**src/rtl/alu_sequencer_fsm.sv**
```systemverilog
// Multicycle control FSM sequencing ALU, register file, PC/IR and memory port for one instruction.
// Optional illegal-instruction trap enabled by defining ALU_SEQ_ILLEGAL_TRAP_EN.
module alu_sequencer_fsm #(
  parameter int MEM_WAIT_MAX = 16,
  parameter int FUNC_W       = 5
) (
  input  logic              clk,
  input  logic              rst,
  input  logic [31:0]       instr,
  input  logic              mem_ready,
  input  logic              alu_zero,
  output logic              ir_write,
  output logic              pc_write,
  output logic [1:0]        pc_src,
  output logic              mem_read,
  output logic              mem_write,
  output logic              iord,
  output logic [FUNC_W-1:0] alu_func,
  output logic [1:0]        alu_typ,
  output logic              reg_write,
  output logic [1:0]        wb_sel,
  output logic              illegal,
  output logic              timeout,
  output logic [2:0]        state_o
);

  localparam int CNT_W = $clog2(MEM_WAIT_MAX + 1);

  typedef enum logic [2:0] {
    S_FETCH  = 3'd0,
    S_DECODE = 3'd1,
    S_EXEC   = 3'd2,
    S_ALUWB  = 3'd3,
    S_MEMACC = 3'd4,
    S_MEMWB  = 3'd5,
    S_BRANCH = 3'd6,
    S_HALT   = 3'd7
  } state_t;

  state_t            state_q, state_d;
  logic [CNT_W-1:0]  wait_q, wait_d;
  logic              illegal_q, illegal_d;
  logic              timeout_q, timeout_d;
  logic [FUNC_W-1:0] func_q;
  logic [1:0]        typ_q;
  logic              stop_q;

  logic unused_instr_bits;
  assign unused_instr_bits = ^instr[31-FUNC_W:3];

  // Instruction class decode from the latched IR fields
  logic   is_i, is_j, is_lw, is_sw, is_beq, is_legal;
  state_t done_state;

  always_comb begin
    is_j       = (typ_q == 2'b11);
    is_i       = (typ_q == 2'b10);
    is_lw      = is_i && (func_q == FUNC_W'(2));
    is_sw      = is_i && (func_q == FUNC_W'(3));
    is_beq     = is_i && (func_q == FUNC_W'(4));
    is_legal   = is_j || (is_i && (func_q <= FUNC_W'(4))) ||
                 (!is_i && !is_j && (func_q <= FUNC_W'(2)));
    done_state = stop_q ? S_HALT : S_FETCH;
  end

  always_ff @(posedge clk) begin
    if (rst) begin
      state_q   <= S_FETCH;
      wait_q    <= '0;
      illegal_q <= 1'b0;
      timeout_q <= 1'b0;
      func_q    <= '0;
      typ_q     <= 2'b00;
      stop_q    <= 1'b0;
    end else begin
      state_q   <= state_d;
      wait_q    <= wait_d;
      illegal_q <= illegal_d;
      timeout_q <= timeout_d;
      if (state_q == S_FETCH && mem_ready) begin
        func_q <= instr[31 -: FUNC_W];
        typ_q  <= instr[2:1];
        stop_q <= instr[0];
      end
    end
  end

  always_comb begin
    state_d   = state_q;
    wait_d    = '0;
    illegal_d = illegal_q;
    timeout_d = timeout_q;
    ir_write  = 1'b0;
    pc_write  = 1'b0;
    pc_src    = 2'b00;
    mem_read  = 1'b0;
    mem_write = 1'b0;
    iord      = 1'b0;
    alu_func  = '0;
    alu_typ   = 2'b00;
    reg_write = 1'b0;
    wb_sel    = 2'b00;

    // Keep the ALU inputs stable for every state that consumes its registered result
    if (state_q inside {S_EXEC, S_ALUWB, S_MEMACC, S_MEMWB, S_BRANCH}) begin
      alu_func = func_q;
      alu_typ  = is_beq ? 2'b00 : typ_q;
    end

    case (state_q)
      S_FETCH: begin
        mem_read = 1'b1;
        if (mem_ready) begin
          ir_write = 1'b1;
          pc_write = 1'b1;
          state_d  = S_DECODE;
        end
      end
      S_DECODE: begin
        if (is_j) begin
          pc_write = 1'b1;
          pc_src   = 2'b10;
          state_d  = done_state;
        end else if (!is_legal) begin
`ifdef ALU_SEQ_ILLEGAL_TRAP_EN
          illegal_d = 1'b1;
          state_d   = S_HALT;
`else
          state_d   = done_state;
`endif
        end else begin
          state_d = S_EXEC;
        end
      end
      S_EXEC: begin
        if (is_lw || is_sw) state_d = S_MEMACC;
        else if (is_beq)    state_d = S_BRANCH;
        else                state_d = S_ALUWB;
      end
      S_ALUWB: begin
        reg_write = 1'b1;
        state_d   = done_state;
      end
      S_MEMACC: begin
        iord      = 1'b1;
        mem_read  = is_lw;
        mem_write = is_sw;
        if (mem_ready) state_d = is_lw ? S_MEMWB : done_state;
      end
      S_MEMWB: begin
        reg_write = 1'b1;
        wb_sel    = 2'b01;
        state_d   = done_state;
      end
      S_BRANCH: begin
        if (alu_zero) begin
          pc_write = 1'b1;
          pc_src   = 2'b01;
        end
        state_d = done_state;
      end
      default: state_d = S_HALT;
    endcase

    // A late mem_ready on the final permitted cycle still completes the access
    if ((state_q == S_FETCH || state_q == S_MEMACC) && !mem_ready) begin
      if (wait_q == CNT_W'(MEM_WAIT_MAX - 1)) begin
        timeout_d = 1'b1;
        state_d   = S_HALT;
      end else begin
        wait_d = wait_q + CNT_W'(1);
      end
    end

    if (rst) begin
      ir_write  = 1'b0;
      pc_write  = 1'b0;
      pc_src    = 2'b00;
      mem_read  = 1'b0;
      mem_write = 1'b0;
      iord      = 1'b0;
      alu_func  = '0;
      alu_typ   = 2'b00;
      reg_write = 1'b0;
      wb_sel    = 2'b00;
    end
  end

  assign illegal = rst ? 1'b0 : illegal_q;
  assign timeout = rst ? 1'b0 : timeout_q;
  assign state_o = rst ? 3'd0 : state_q;

endmodule

```
**config.mk**
```make
export PLATFORM = ihp-sg13g2
export DESIGN_NAME = alu_sequencer_fsm
export DESIGN_NICKNAME = d
export VERILOG_FILES = /design/src/rtl/alu_sequencer_fsm.sv
export SDC_FILE = /design/constraint.sdc
export NUM_CORES = 1
export LEC_CHECK = 0
export BUFFER_PORTS_ARGS = -buffer_cell sg13g2_buf_2
export CAP_MARGIN = 20
export CORE_MARGIN = 25
export CORE_UTILIZATION = 25
export CTS_CLUSTER_DIAMETER = 40
export DETAILED_ROUTE_END_ITERATION = 16
export GPL_TIMING_DRIVEN = 0
export PLACE_DENSITY = 0.6
export SLEW_MARGIN = 10
export SYNTH_ARGS = -nofsm -noshare
export SYNTH_HDL_FRONTEND = slang
export SYNTH_SLANG_ARGS = --single-unit
export TNS_END_PERCENT = 50
```
**constraint.sdc**
```tcl
create_clock -name clk -period 1 [get_ports clk]
set_input_delay 0.15 -clock clk [delete_from_list [all_inputs] [get_ports clk]]
set_output_delay 0.15 -clock clk [all_outputs]
set_load 0.02 [all_outputs]
```
## Yosys cells after proc, flatten, opt, wreduce, memory -nomap -nowiden

Index checks and enable logic that the tools add are counted.

- Flip-flop bits (word level): 18
- Input bits: 36
- Output and inout bits: 22

- Add/sub/neg operators: 1
- Magnitude comparators: 2
- Eq/ne operators: 12
- Multiplexer cells: 40
- Bitwise logic cells: 1
- Reduce and logical (&&, ||, !) cells: 21

Operators with widths:

| cell | number |
|---|---|
| 3-bit two-way mux | 11 |
| 1-bit two-way mux | 17 |
| 3-bit one-hot mux with 5 select lines | 1 |
| 2-bit two-way mux | 6 |
| 5-bit by 2-bit == test with 1-bit output (second input constant) | 2 |
| 5-bit two-way mux | 2 |
| 3-bit == test (second input constant) | 3 |
| 1-bit logical AND | 8 |
| 3-bit by 2-bit == test with 1-bit output (second input constant) | 2 |
| 3-bit OR reduction | 2 |
| 5-bit by 1-bit adder with 5-bit output (second input constant) | 1 |
| 5-bit by 3-bit == test with 1-bit output (second input constant) | 1 |
| 5-bit by 4-bit == test with 1-bit output (second input constant) | 1 |
| 5-bit by 2-bit less-or-equal comparator with 1-bit output (second input constant) | 1 |
| 5-bit by 3-bit less-or-equal comparator with 1-bit output (second input constant) | 1 |
| 5-bit nonzero test | 1 |
| 2-bit == test (second input constant) | 2 |
| 1-bit logical OR | 4 |
| 2-bit one-hot mux with 2 select lines | 1 |
| 3-bit by 1-bit == test with 1-bit output (second input constant) | 1 |
| 1-bit logical NOT | 3 |
| 3-bit logical NOT | 1 |
| 1-bit one-hot mux with 3 select lines | 1 |
| 1-bit one-hot mux with 2 select lines | 1 |
| 3 further kinds | 3 |

## Logic depth before layout (Yosys ltp)

Gate-level depths: netlist (run 1).

- Depth after elaboration: 10
- Gate-level depth with buffers: 6
- Gate-level depth less buffers: 5

## Least setup slack after synthesis (run 1)

Ideal clock, no wire load.

- Kind: reg-to-output
- Start: reg state_q[0]
- End: out pc_write
- Data arrival time: 1.032 ns
- Required time: 0.850 ns
- Path slack: -0.182 ns
- Stages on the path, launching flop included: 5
- Cell sequence: dfrbpq_1 buf_8 nand2b_1 nor4_1 or3_1

- Word-level cells in the longest chain between the ends: 3
- Elaborated cells between the ends (all ways): 5
- Classes of those cells: 2 x eq/ne; 2 x mux; 1 x reduce/logical

RTL lines:

| item | RTL line | source |
|---|---|---|
| start, declared | 40 | `state_t state_q, state_d;` |
| start signal, assigned | 76 | `state_q <= state_d;` |
| 3-bit == test, or another cell as far along | 110 | `case (state_q)` |
| 1-bit one-hot mux with 3 select lines (*) | 110 |  |
| 1-bit two-way mux (*) | 175 | `if (rst) begin` |
| end, declared | 13 | `output logic pc_write,` |

Mark *: on every way between the ends. The rest lies on a longest branch, timed or not.

## Final worst setup path (run 1)

- Start: reg state_q[2]
- End: out pc_write

The elaborated chain is that of the path after synthesis.

==> results of run 1 <==
[worst max-delay path, stage by stage (launching register included)]
cell      delay (ps)
dfrbpq_2         210
nor2_2            90
nand3b_1         160
buf_8            120
nor2_2            70
or3_1            120
buf_8             80
[through the flow]
step                worst slack, ps  utilization (%)  hold slack (ps)  power, mW
floorplan                      4.70                -              252       1.32
global placement               -115             32.4              263       1.42
detailed placement             -385             33.0              265       1.43
CTS                            -207             39.2              116       1.95
global route                   -267             41.3              117       2.07
finish                         -187             41.3              125       1.98
[sequential cells by signal, summed over array words and instances, names as in the netlist]
register,cells
func_q,5
wait_q,5
state_q,3
typ_q,2
illegal_d,1
stop_q,1
timeout_q,1
[cell families (layout without fill, tap and decap cells)]
| kind of cell | Yosys count | after routing | share of synthesized area [%] |
|---|---|---|---|
| AO/OA/AOI/OAI | 22 | 22 | 10.4 |
| XOR/XNOR | 4 | 4 | 2.74 |
| buffers and inverters | 14 | 94 | 6.17 |
| flip-flops | 18 | 18 | 41.7 |
| other | 2 | 19 | 0.686 |
| AND/OR/NAND/NOR | 88 | 88 | 38.3 |
[layout by cell type, fill, tap and decap left out, types with 2 or more instances in the layout]
cell	count
a21oi_1	11
buf_2	28
nor3_2	2
nor2_2	5
buf_1	30
or4_1	4
and2_1	9
nand2b_1	5
and3_1	3
a221oi_1	2
xnor2_1	2
xor2_1	2
inv_1	8
buf_8	19
nand3_1	3
nor2b_1	5
tiehi	18
and4_1	2
a21oi_2	2
nand4_1	3
o21ai_1	6
nand2_1	21
nand2b_2	2
nor3_1	2
buf_4	9
nor4_2	3
dfrbpq_1	13
or2_1	3
dfrbpq_2	5
nor2_1	12
[repair_timing]
item	CTS	global route
setup endpoints to repair	32	32
resized for setup	34	22
setup buffers	22	21
hold buffers	0	0
pin swaps	13	20
[where the power goes]
group | switching [mW] | total [mW] | internal, mW
logic | 0.248 | 0.533 | 0.284
clock network | 0.176 | 0.366 | 0.190
registers | 0.0366 | 1.08 | 1.04
total | 0.462 | 1.98 | 1.52
[layout make-up]
class                      count  area [um2]  share of cell area (%)
tie                           19         138                    4.21
clock buffer                   5        72.6                    2.21
inverter                       6        32.7                   0.997
timing repair buffer          75         887                    27.1
sequential                    18         891                    27.2
buffer                         6        90.7                    2.77
clock inverter                 2        10.9                   0.332
multi-input combinational    114        1150                    35.2
[how the worst max path moves through the flow]
| stage | start | to | slack, ps | cells after the start |
|---|---|---|---|---|
| final | state_q[2] | pc_write | -190 | 6 |
| after global routing | state_q[2] | pc_write | -270 | 6 |
| after CTS | state_q[0] | pc_write | -210 | 7 |
| after detailed placement | state_q[0] | pc_write | -380 | 8 |
| after global placement | state_q[0] | typ_q[1] | -120 | 4 |
| after floorplan | state_q[0] | pc_write | 5 | 4 |
[routing by layer]
metal	wire, um	vias up	global-route usage [%]	part of all wire, %
Metal5	0	-	0	0
Metal4	160	0	0	2.8
Metal1	-	687	-	-
Metal3	2570	31	6.12	45
Metal2	2940	601	9.14	52
==> summary by stage, run 1 <==
Status
The run finished, with violations left. The final reports fail on negative setup slack.

Logic synthesis
The most used flip-flop cell after synthesis is dfrbpq_1. The number of instances in the synthesized netlist is roughly 150. A synthesized cell averages between 10 and 15 um2.

Sorting the synthesized cells by how often they occur yields nand2_1, dfrbpq_1, nor2_1, a21oi_1, and2_1. Summed over its instances, the top area cell type makes up about two fifths of the synthesized netlist area. Summed over all instances, the cell type with the most area after synthesis is dfrbpq_1.

The synthesized netlist contains 33 unique library cells. Synthesis inferred 18 register bits. The register area share after synthesis is a little over two fifths. The synthesis warning total is 1.

The synthesized netlist occupies a cell area of 2120 um2. The library cell with the highest instance count after synthesis is nand2_1. By area the synthesized netlist is led by dfrbpq_1, nand2_1, nor2_1, a21oi_1, and2_1.

Floorplanning
The total core area is around 7900 um2. The initial utilization of the core area, before any placement, comes to 26.7%. The row count is 23. The die is about 140 um tall.

The total I/O pin count is between 50 and 60. The die span in x is 142 um. The die covers between 20000 and 25000 um2. The tap cell count is 0.

Hold path
The path with the worst hold slack has its endpoint at typ_q[1]. The path category of the worst min-delay check is primary input to register. The number of stages on the worst hold path is 3. The startpoint of the lowest-slack hold path is instr[2].

Worst setup path
For the worst setup path, the data required time is about 850 ps. By startpoint and endpoint, the worst setup path is classified as register to output port. The worst setup path is launched from a register. The worst register-to-register path ends at state_q[2]. The capturing element type of the critical path is an output port. The cell count of the worst reg-to-reg path is 7. The minimum setup slack among reg-to-reg paths is -140 ps. In this run the critical register-to-register path is launched from state_q[0].

In this run the worst path has a maximum fanout of 4. Data on the critical path arrives at its endpoint at roughly 1000 ps.

Placed design
The placer's final routability congestion estimate is around 0.50. Buffers placed on the I/O ports in this run total 32. The wire-length estimate of the detail-placed layout is between 3000 and 4000 um.

The cell area after placement is 2610 um2. Including well taps, the total number of placed cells is 203.

Timing
The max-slew violation count is 0. Timing would allow up to approximately 0.84 GHz. The max-fanout violation count is 0.

The final critical-path setup slack is -187 ps. The number of endpoints with negative hold slack in the final report came to 0. Summed over all failing endpoints, the final setup total negative slack is -2230 ps. Between clock sinks in the finished design, the worst skew comes to about 4.6 ps. The final critical path takes up 119% of the cycle. Setup violations remaining at the end of the flow were counted as 20. Setup repair after global routing could not meet its margin everywhere. The remaining max-slew budget at the tightest pin is between 90% and 100%.

The clock period minus final worst setup slack is 1190 ps. For the pin with the worst max-slew slack, the measured transition is around 160 ps.

Clock tree
The clock reaches the later pin of the worst-skew pair after 190 ps. Counting along the longest clock path gives a buffer depth of 2. The CTS tree is done. The number of clock sinks is 18. Clock tree synthesis selected as its root buffer the cell buf_4. The number of clock buffers added by TritonCTS is 5. The clock-pin slew on the worst setup and hold paths is ~40 ps. The deepest level of the CTS H-tree is 2.

Final layout
For this run, the post-layout net count is 281. Of the cells placed in the final design, the portion with a size suffix greater than 1 is between 30% and 40%. 0 antenna diodes ended up in the layout. Compared with the post-synthesis result, the final layout area differs by 54.9%. Counting the fill cells in the layout gives approximately 520. The count of cells in the finished layout, fillers not included, comes to around 250.

The finished cells cover ~3300 um2.

GRT
The first-pass GRT wire length is just over 8000 um. The largest net degree at the start of global routing is 9. The via count of the first global-routing pass is approximately 1300. In the global route stage, overall resource usage came out at around 3.7%. The global-route congestion overflow total is 0. The initial antenna violation count is 0.

Detailed routing
After detailed routing, the total wire length is around 5700 um. The number of DRC violations after detailed-routing iteration 0 is between 70 and 80. The routed layout has between 1000 and 1500 vias. In the routed layout, each cell is associated on average with a via count of ~5.4. In the routed design, unresolved DRC markers number 0. The final antenna-violating net count is 0. The length of the first detailed-routing pass in iterations is 4.

After detailed routing, the average wire length per cell comes to around 23 um.

Run
The number of maximum-capacitance violations is 0.

Power
The power density over the cells is approximately 600 nW/um2. Across the VDD grid, the largest voltage drop is roughly 0.0029 V. Summed over all cells, the static leakage comes to between 300 and 400 nW.
No activity file was read; power rests on OpenSTA's default activity.
==> run 2: changes to the inputs <==
- ABC_AREA: not set -> 1
- GPL_TIMING_DRIVEN: 0 -> not set
- HOLD_SLACK_MARGIN: not set -> 0.08
==> run 2 against run 1 <==
Net effect: the run still ends with negative setup slack unresolved; die area fell by 0.39%; area after synthesis fell by 0.60%; first-iteration DRC count fell by 34%; cell count rose by 0.82%; critical path depth rose by 1; total power rose by 12%; worst setup slack improved by 85 ps; flip-flop and latch count did not move; hold slack improved by 39 ps; register-to-register slack improved by 110 ps; synthesized cell count rose by 8.8%; via count fell by 12%.
==> summary by stage, run 2 <==
Final layout
Leaving out fill and tap cells, the most frequent cell in the layout is buf_2. Relative to the synthesized area, the layout overhead comes to 45.7%. In the layout the commonest cells are buf_2, buf_1, nand2_2. Cells with a size suffix above 1 make up approximately 45% of the layout. Fill cells in the final layout number 542. After the last flow step, the layout net total stands at between 200 and 300. The largest registers in the layout are func_q x5, wait_q x5, state_q x3. The number of antenna repair diodes is 0.

Logic synthesis
The portion of synthesized area spent on multiplexers is 0%. In the post-synthesis netlist, the biggest area contributors are dfrbpq_1, nor2_1, nand2_1, a21oi_1, nand2_2. The area fraction in compound gates after synthesis is a little over a tenth. The simple-gate share of the synthesized area is between 30 and 40%. The share of synthesized area in the top cell type comes to between 40% and 50%.

Summing the sequential cell areas from Yosys gives about two fifths of the chip area. The number of library cell types mapped by synthesis is 24. By instance count, the leading cell after synthesis is nor2_1. Of the total synthesized cell area, the portion taken by XOR and XNOR cells is 0%. The post-synthesis area per instance is 13.1 um2. The dominant cell type by area after synthesis is dfrbpq_1. The most used flip-flop cell after synthesis is dfrbpq_1.

After synthesis, the most frequently instantiated cells are nor2_1, nand2_1, dfrbpq_1, inv_1, a21oi_1. After synthesis, the largest family of logic cells by area is simple AND/OR/NAND/NOR gates. In this run, synthesis produced a sequential element count of 18. The post-synthesis instance area is around 2100 um2.

The synthesis warning total is 1. The number of instances in the synthesized netlist is between 150 and 200.

Power
The power density over the cells is slightly above 700 nW/um2. The leakage power summed over all cells is roughly 310 nW. The peak ir drop on the vdd network is between 0.006 and 0.007 V.

Timing
Setup violations remaining at the end of the flow were counted as 14. Setup repair after global routing could not meet its margin everywhere. The number of endpoints with negative hold slack in the final report was 0. The achievable frequency is 0.907 GHz. The final-layout worst hold slack is ~160 ps.

Clock skew on the completed layout was measured at approximately 2.2 ps. Across all setup checks in the final design, the least slack found is -102 ps. The max-slew violation count came to 0.

The max-fanout violation count came to 0. The slew at the pin closest to its max-slew limit is around 200 ps. The share of the clock period used by the worst path is 110%. In the final timing run, aggregate negative setup slack is -686 ps.

In this run the tightest slew margin relative to its limit is between 90% and 100%. The worst path in the final design needs a cycle of 1100 ps, including I/O delays and setup.

Detailed routing
Once detail routing completed, the nets flagged for antenna violations numbered 0. Dividing the detail-routed via count by the number of cells gives approximately 4.7. After detailed routing, the total wire length is between 4000 and 5000 um.

For this run, the detailed router's first-pass iteration total came to 4. The residual DRC count is 0. The count of vias placed by the detailed router is ~1200.

After detailed routing, the average wire length per cell comes to 19.3 um. For this block, the initial DRC count from the detailed router was 50.

Worst setup path
Along the worst path, the maximum fanout reaches 5. The minimum setup slack among reg-to-reg paths is -30 ps. The launching element type of the critical path is a register. The endpoint identified for the worst register-to-register timing path is state_q[2]. Counting cells, the worst reg-to-reg path comes to 11.

The worst register-to-register path begins at typ_q[0]. The capturing element type of the critical path is an output port. The required time of the critical path is 850 ps.

The critical setup path kind is register to output port. At the worst endpoint, the arrival time is around 950 ps.

Status
The checks that failed: negative setup slack. The flow ran to the end, but the final reports show violations.

GRT
Entering global routing, the biggest net connects 9 pins. The via count of the first global-routing pass is around 1200. The initial antenna violation count is 0. The all-layer global routing usage is between 3 and 4%. The first global-routing pass estimated a little over 7000 um of wire. The global-route congestion overflow total is 0.

Floorplanning
The initial utilization of the core area, before any placement, comes to between 20% and 30%. Tap insertion was completed with 0 tapcells. In this run the horizontal extent of the chip is between 100 and 150 um. In this run the vertical extent of the chip is about 140 um. In this run the core area contains 23 standard-cell rows. The total core area is just under 8000 um2. The floorplan step defined a die boundary enclosing approximately 20000 um2. The total I/O pin count is 58.

Hold path
The path with the worst hold slack has its endpoint at func_q[1]. The startpoint of the lowest-slack hold path is instr[28]. Counting instances, the worst hold path has a depth of 3.

The min-delay analysis places its worst path in the category primary input to register.

Placed design
The wire-length estimate of the detail-placed layout is about 3700 um. The placer's final routability congestion estimate is between 0.5 and 0.6. The number of buffers inserted by port buffering is 32.

Clock tree
The deepest level of the CTS H-tree is 2. The total clock buffers created by CTS is 5. No sink is reached through more buffers than the 2 on the longest clock path. After clock tree synthesis, the clock-pin slew on the worst setup and hold paths is around 40 ps.

The clock tree root buffer cell is buf_4. The clock net in this run drives a total of 18 sinks. The clock reaches the later pin of the worst-skew pair after 190 ps. TritonCTS built the clock tree.

Hold repair after CTS inserted 0 buffers.

Run
The number of maximum-capacitance violations is 0.
==> run 2: cell count changes after synthesis, sizes merged, moves of 3 or more <==
cell / delta
or4: -4
nand4: -3
o21ai: +3
buf: -3
nand3: +4
and3: -3
nand2b: -7
nor3: +5
nor2: +11
and2: -9
or2: -3
inv: +20
nand2: +10
==> run 2: area by class of cell <==
type	count	area [um2]	area share, %
tie	19	138	4.50
clock buffer	5	72.6	2.37
multi-input combinational	110	1110	36.1
clock inverter	2	10.9	0.355
timing repair buffer	67	657	21.4
sequential	18	894	29.2
inverter	26	185	6.04
==> run 2: cell families after synthesis <==
family          count (synthesis)
simple gates                   86
buf+inv                        31
compound gates                 24
flops                          18
other cells                     2
==> run 2: worst max-delay path, cell delays in order (launching register included) <==
cell and delay, ps:
dfrbpq_2 210, nor2_2 120, nand2_2 80, nor2_2 90, inv_4 40, nor2_2 50, or3_1 100, buf_8 80
==> run 2: what timing repair did <==
item,CTS,global route
setup buffers,18,6
endpoints found under the hold margin,0,0
resized for setup,18,32
setup endpoints to repair,16,28
pin swaps,9,11
==> run 2: through the flow <==
step | cell area [um2] | util, % | std cells | power (mW) | worst slack, ps
2_1_floorplan | 2250 | - | 178 | 1.53 | 67.5
6_report | 3060 | 38.6 | 247 | 2.21 | -102
3_3_place_gp | 2590 | 32.6 | 218 | 1.67 | 29.1
4_1_cts | 2880 | 36.3 | 243 | 2.13 | -105
3_5_place_dp | 2590 | 32.6 | 218 | 1.67 | -3.42
5_1_grt | 3060 | 38.6 | 247 | 2.33 | -178
==> run 2: power breakdown <==
part	switching [mW]	total [mW]	internal (mW)
Sequential	0.0627	1.17	1.11
Combinational	0.384	0.683	0.299
Clock	0.165	0.354	0.189
==> run 2: layer usage <==
metal   vias to the layer above  global-route usage [%]  wire [um]
Metal5                        -                       0          0
Metal4                        0                       0         31
Metal3                        5                    4.89       1890
Metal2                      474                    8.67       2850
Metal1                      676                       -          -
==> run 2: how the worst max path moves through the flow <==
stage	startpoint	end	cells after the start
6_report	state_q[1]	pc_write	7
5_1_grt	state_q[1]	pc_write	7
4_1_cts	state_q[2]	mem_read	5
3_5_place_dp	state_q[1]	alu_func[0]	6
3_3_place_gp	state_q[2]	state_q[0]	7
2_1_floorplan	state_q[1]	alu_typ[1]	6
==> run 3: changes to the inputs <==
- CORE_ASPECT_RATIO: not set -> 0.8
==> run 3 against run 2 <==
Net effect: the flow still finishes with violations (negative setup slack); cell area shrank 1.2%; register-to-register slack is essentially flat; sequential power is essentially flat; clock power grew 2%; sequential share of layout area grew 0.17 points; first-iteration DRC count shrank 30%; combinational power grew 2%; utilization shrank 1.2 points; clock-buffer cell count is the same; largest cell class unchanged; largest power group unchanged; highest routed layer unchanged.
==> summary by stage, run 3 (synthesized netlist as in run 2, its figures left out) <==
Status
The run finished, with violations left. The checks that failed: negative setup slack.

Worst setup path
For the worst flop-to-flop path, the logic depth is 10. In this design, the stage delay of the slowest critical-path cell is 200 ps. For this design, the slowest cell found on the critical path is dfrbpq_2. Among the stages of the critical path, the cell type that occurs most often is nor2_2.

The capturing element type of the critical path is an output port. Walking the worst path, the cells encountered are nor2_2, nand2_2, nor2_2, inv_4, nor2_2, or3_1, buf_2. Data on the critical path arrives at its endpoint at around 930 ps. The worst setup path is launched from a register. Along the worst path, the maximum fanout reaches 4. The setup path with the least slack is of type register to output port.

The required time of the critical path is between 800 and 900 ps. Across all register-to-register paths, the minimum setup slack is -30 ps.

Clock tree
The tree is rooted in a buf_4. The number of buffers on the longest clock path is 2. CTS built an H-tree with a depth of 2. Counting the buffers created by CTS gives 5. The clock-pin slew on the worst setup and hold paths is 40 ps. The quantity of hold-fixing buffers added after cts is 0. The number of clock sinks is 18.

The CTS tree is done. For the worst-skew pair, the clock arrives at the later sink with an insertion delay of roughly 190 ps.

Detailed routing
The post-detailed-route wirelength per cell is around 19 um. The vias per cell is approximately 4.7. The highest layer touched by signal routing is Metal4. The final route contains around 1100 vias. The residual DRC count is 0. The Metal2 routed wirelength after detailed routing is 2540 um. For this block, the initial DRC count from the detailed router was 35.

Before antenna repair, the detailed router went through 2 iterations. Wire segments on Metal4 add up to 26 um in the final route. The final antenna-violating net count is 0. Detailed routing placed a total of around 2100 um of wire on Metal3. Summed over all layers, the routed wires come to roughly 4700 um.

Floorplanning
The die span in x is 153 um. The initial standard-cell utilization of the core is a little over a quarter. In this run the count of I/O pins placed on the die edge is 58. The design received a total of 0 well taps at floorplan. In this run the standard cell core region covers around 8100 um2. The die covers 20100 um2. The height of the die is approximately 130 um. The initialized floorplan defines 21 standard-cell rows.

Timing
The final critical-path setup slack is -76.5 ps. The final worst clock skew is between 5 and 6 ps. Setup violations remaining at the end of the flow were counted as 15. The max-slew violation count is 0.

Of the available clock period, the critical path in the final layout requires 108%. Setup repair after global routing could not meet its margin everywhere. The remaining max-slew budget at the tightest pin is 92.1%. The achievable frequency is about 0.93 GHz. Subtracting the final worst setup slack from the clock period gives around 1100 ps. The number of endpoints with negative hold slack in the final report came to 0.

The max-fanout violation count was 0. The slew at the pin closest to its max-slew limit is roughly 200 ps.

Final layout
The library cells used most frequently in the layout, excluding fill and tap cells, are buf_2, buf_1, tiehi. The multi-input combinational cells in the finished layout cover a total of approximately 1100 um2. In the final layout, the registers with the most flip-flops are func_q x5, wait_q x5, state_q x3. Relative to the synthesized area, the layout overhead comes to 44.0%.

The most common library cell in the layout ignoring fill and taps is buf_2. In the final layout, the share of cells above drive strength 1 is 42.8%. The combined flip-flop and latch cell area is 889 um2. The total non-filler cell area in the finished layout is 3030 um2.

The net count of the finished layout is ~280. 0 antenna diodes ended up in the layout. Fill cells in the final layout number 538.

GRT
The largest net degree at the start of global routing is 9. In the global route stage, overall resource usage came out at approximately 3.3%. The via count of the first global-routing pass is roughly 1200.

The global-route congestion overflow total is 0. The first global-routing pass estimated 7550 um of wire. The initial antenna violation count is 0.

Placed design
Once detailed placement completed, the half-perimeter wirelength came to around 3700 um. The cell area after placement is around 2600 um2. Port buffering added 32 buffers.

The placer's final routability congestion estimate is between 0.4 and 0.5. Prior to clock tree synthesis, the placed netlist has a worst setup slack of -0.545 ps.

Power
The peak ir drop on the vdd network is 0.00622 V. For this design the static power due to leakage is 331 nW. The power density over the cells is between 700 and 800 nW/um2.

Hold path
The path category of the worst min-delay check is primary input to register. The worst hold path passes through 3 cells.

Run
Max-cap violations in this run came to 0.
## run 3: where the power goes
part | internal, mW | total (mW) | switching, mW
Sequential | 1.10 | 1.16 | 0.0587
Clock | 0.190 | 0.362 | 0.172
Combinational | 0.311 | 0.697 | 0.386
## run 3: worst max-delay path, delay by kind of cell (launching register included)
| kind | cells | cell delay [ps] |
|---|---|---|
| AND/OR/NAND/NOR | 5 | 390 |
| flip-flops | 1 | 200 |
| buffers and inverters | 2 | 150 |
## run 3: what timing repair did
action | 4_1_cts | 5_1_grt
setup buffers | 15 | 4
endpoints found under the setup margin | 16 | 30
pin swaps | 9 | 6
resized for setup | 22 | 18
## run 3: metal layers
layer / track usage, % / up-vias
Metal1: - / 663
Metal4: 0 / 0
Metal3: 5.70 / 4
Metal5: 0 / -
Metal2: 7.91 / 474
## run 3: layout make-up
cell class,count,share of cell area [%]
inverter,26,6.11
timing repair buffer,63,21.3
tie,19,4.55
clock buffer,5,2.40
multi-input combinational,110,35.9
sequential,18,29.4
clock inverter,2,0.359
## run 3: worst paths after layout
check,to,from
max,pc_write,state_q[1]
min,stop_q,instr[0]
max reg2reg,state_q[2],state_q[1]
min reg2reg,illegal_d,illegal_d
## run 3: per-stage QoR
step           utilization [%]  std cells  total power [mW]  TNS, ps  hold WS (ps)
3_3_place_gp              32.1        217              1.69        0           265
6_report                  37.5        243              2.22     -696           161
3_5_place_dp              32.1        217              1.69   -0.545           265
5_1_grt                   37.5        243              2.36    -2060           167
4_1_cts                   35.8        239              2.15    -1180           154
2_1_floorplan                -        178              1.53        0           254
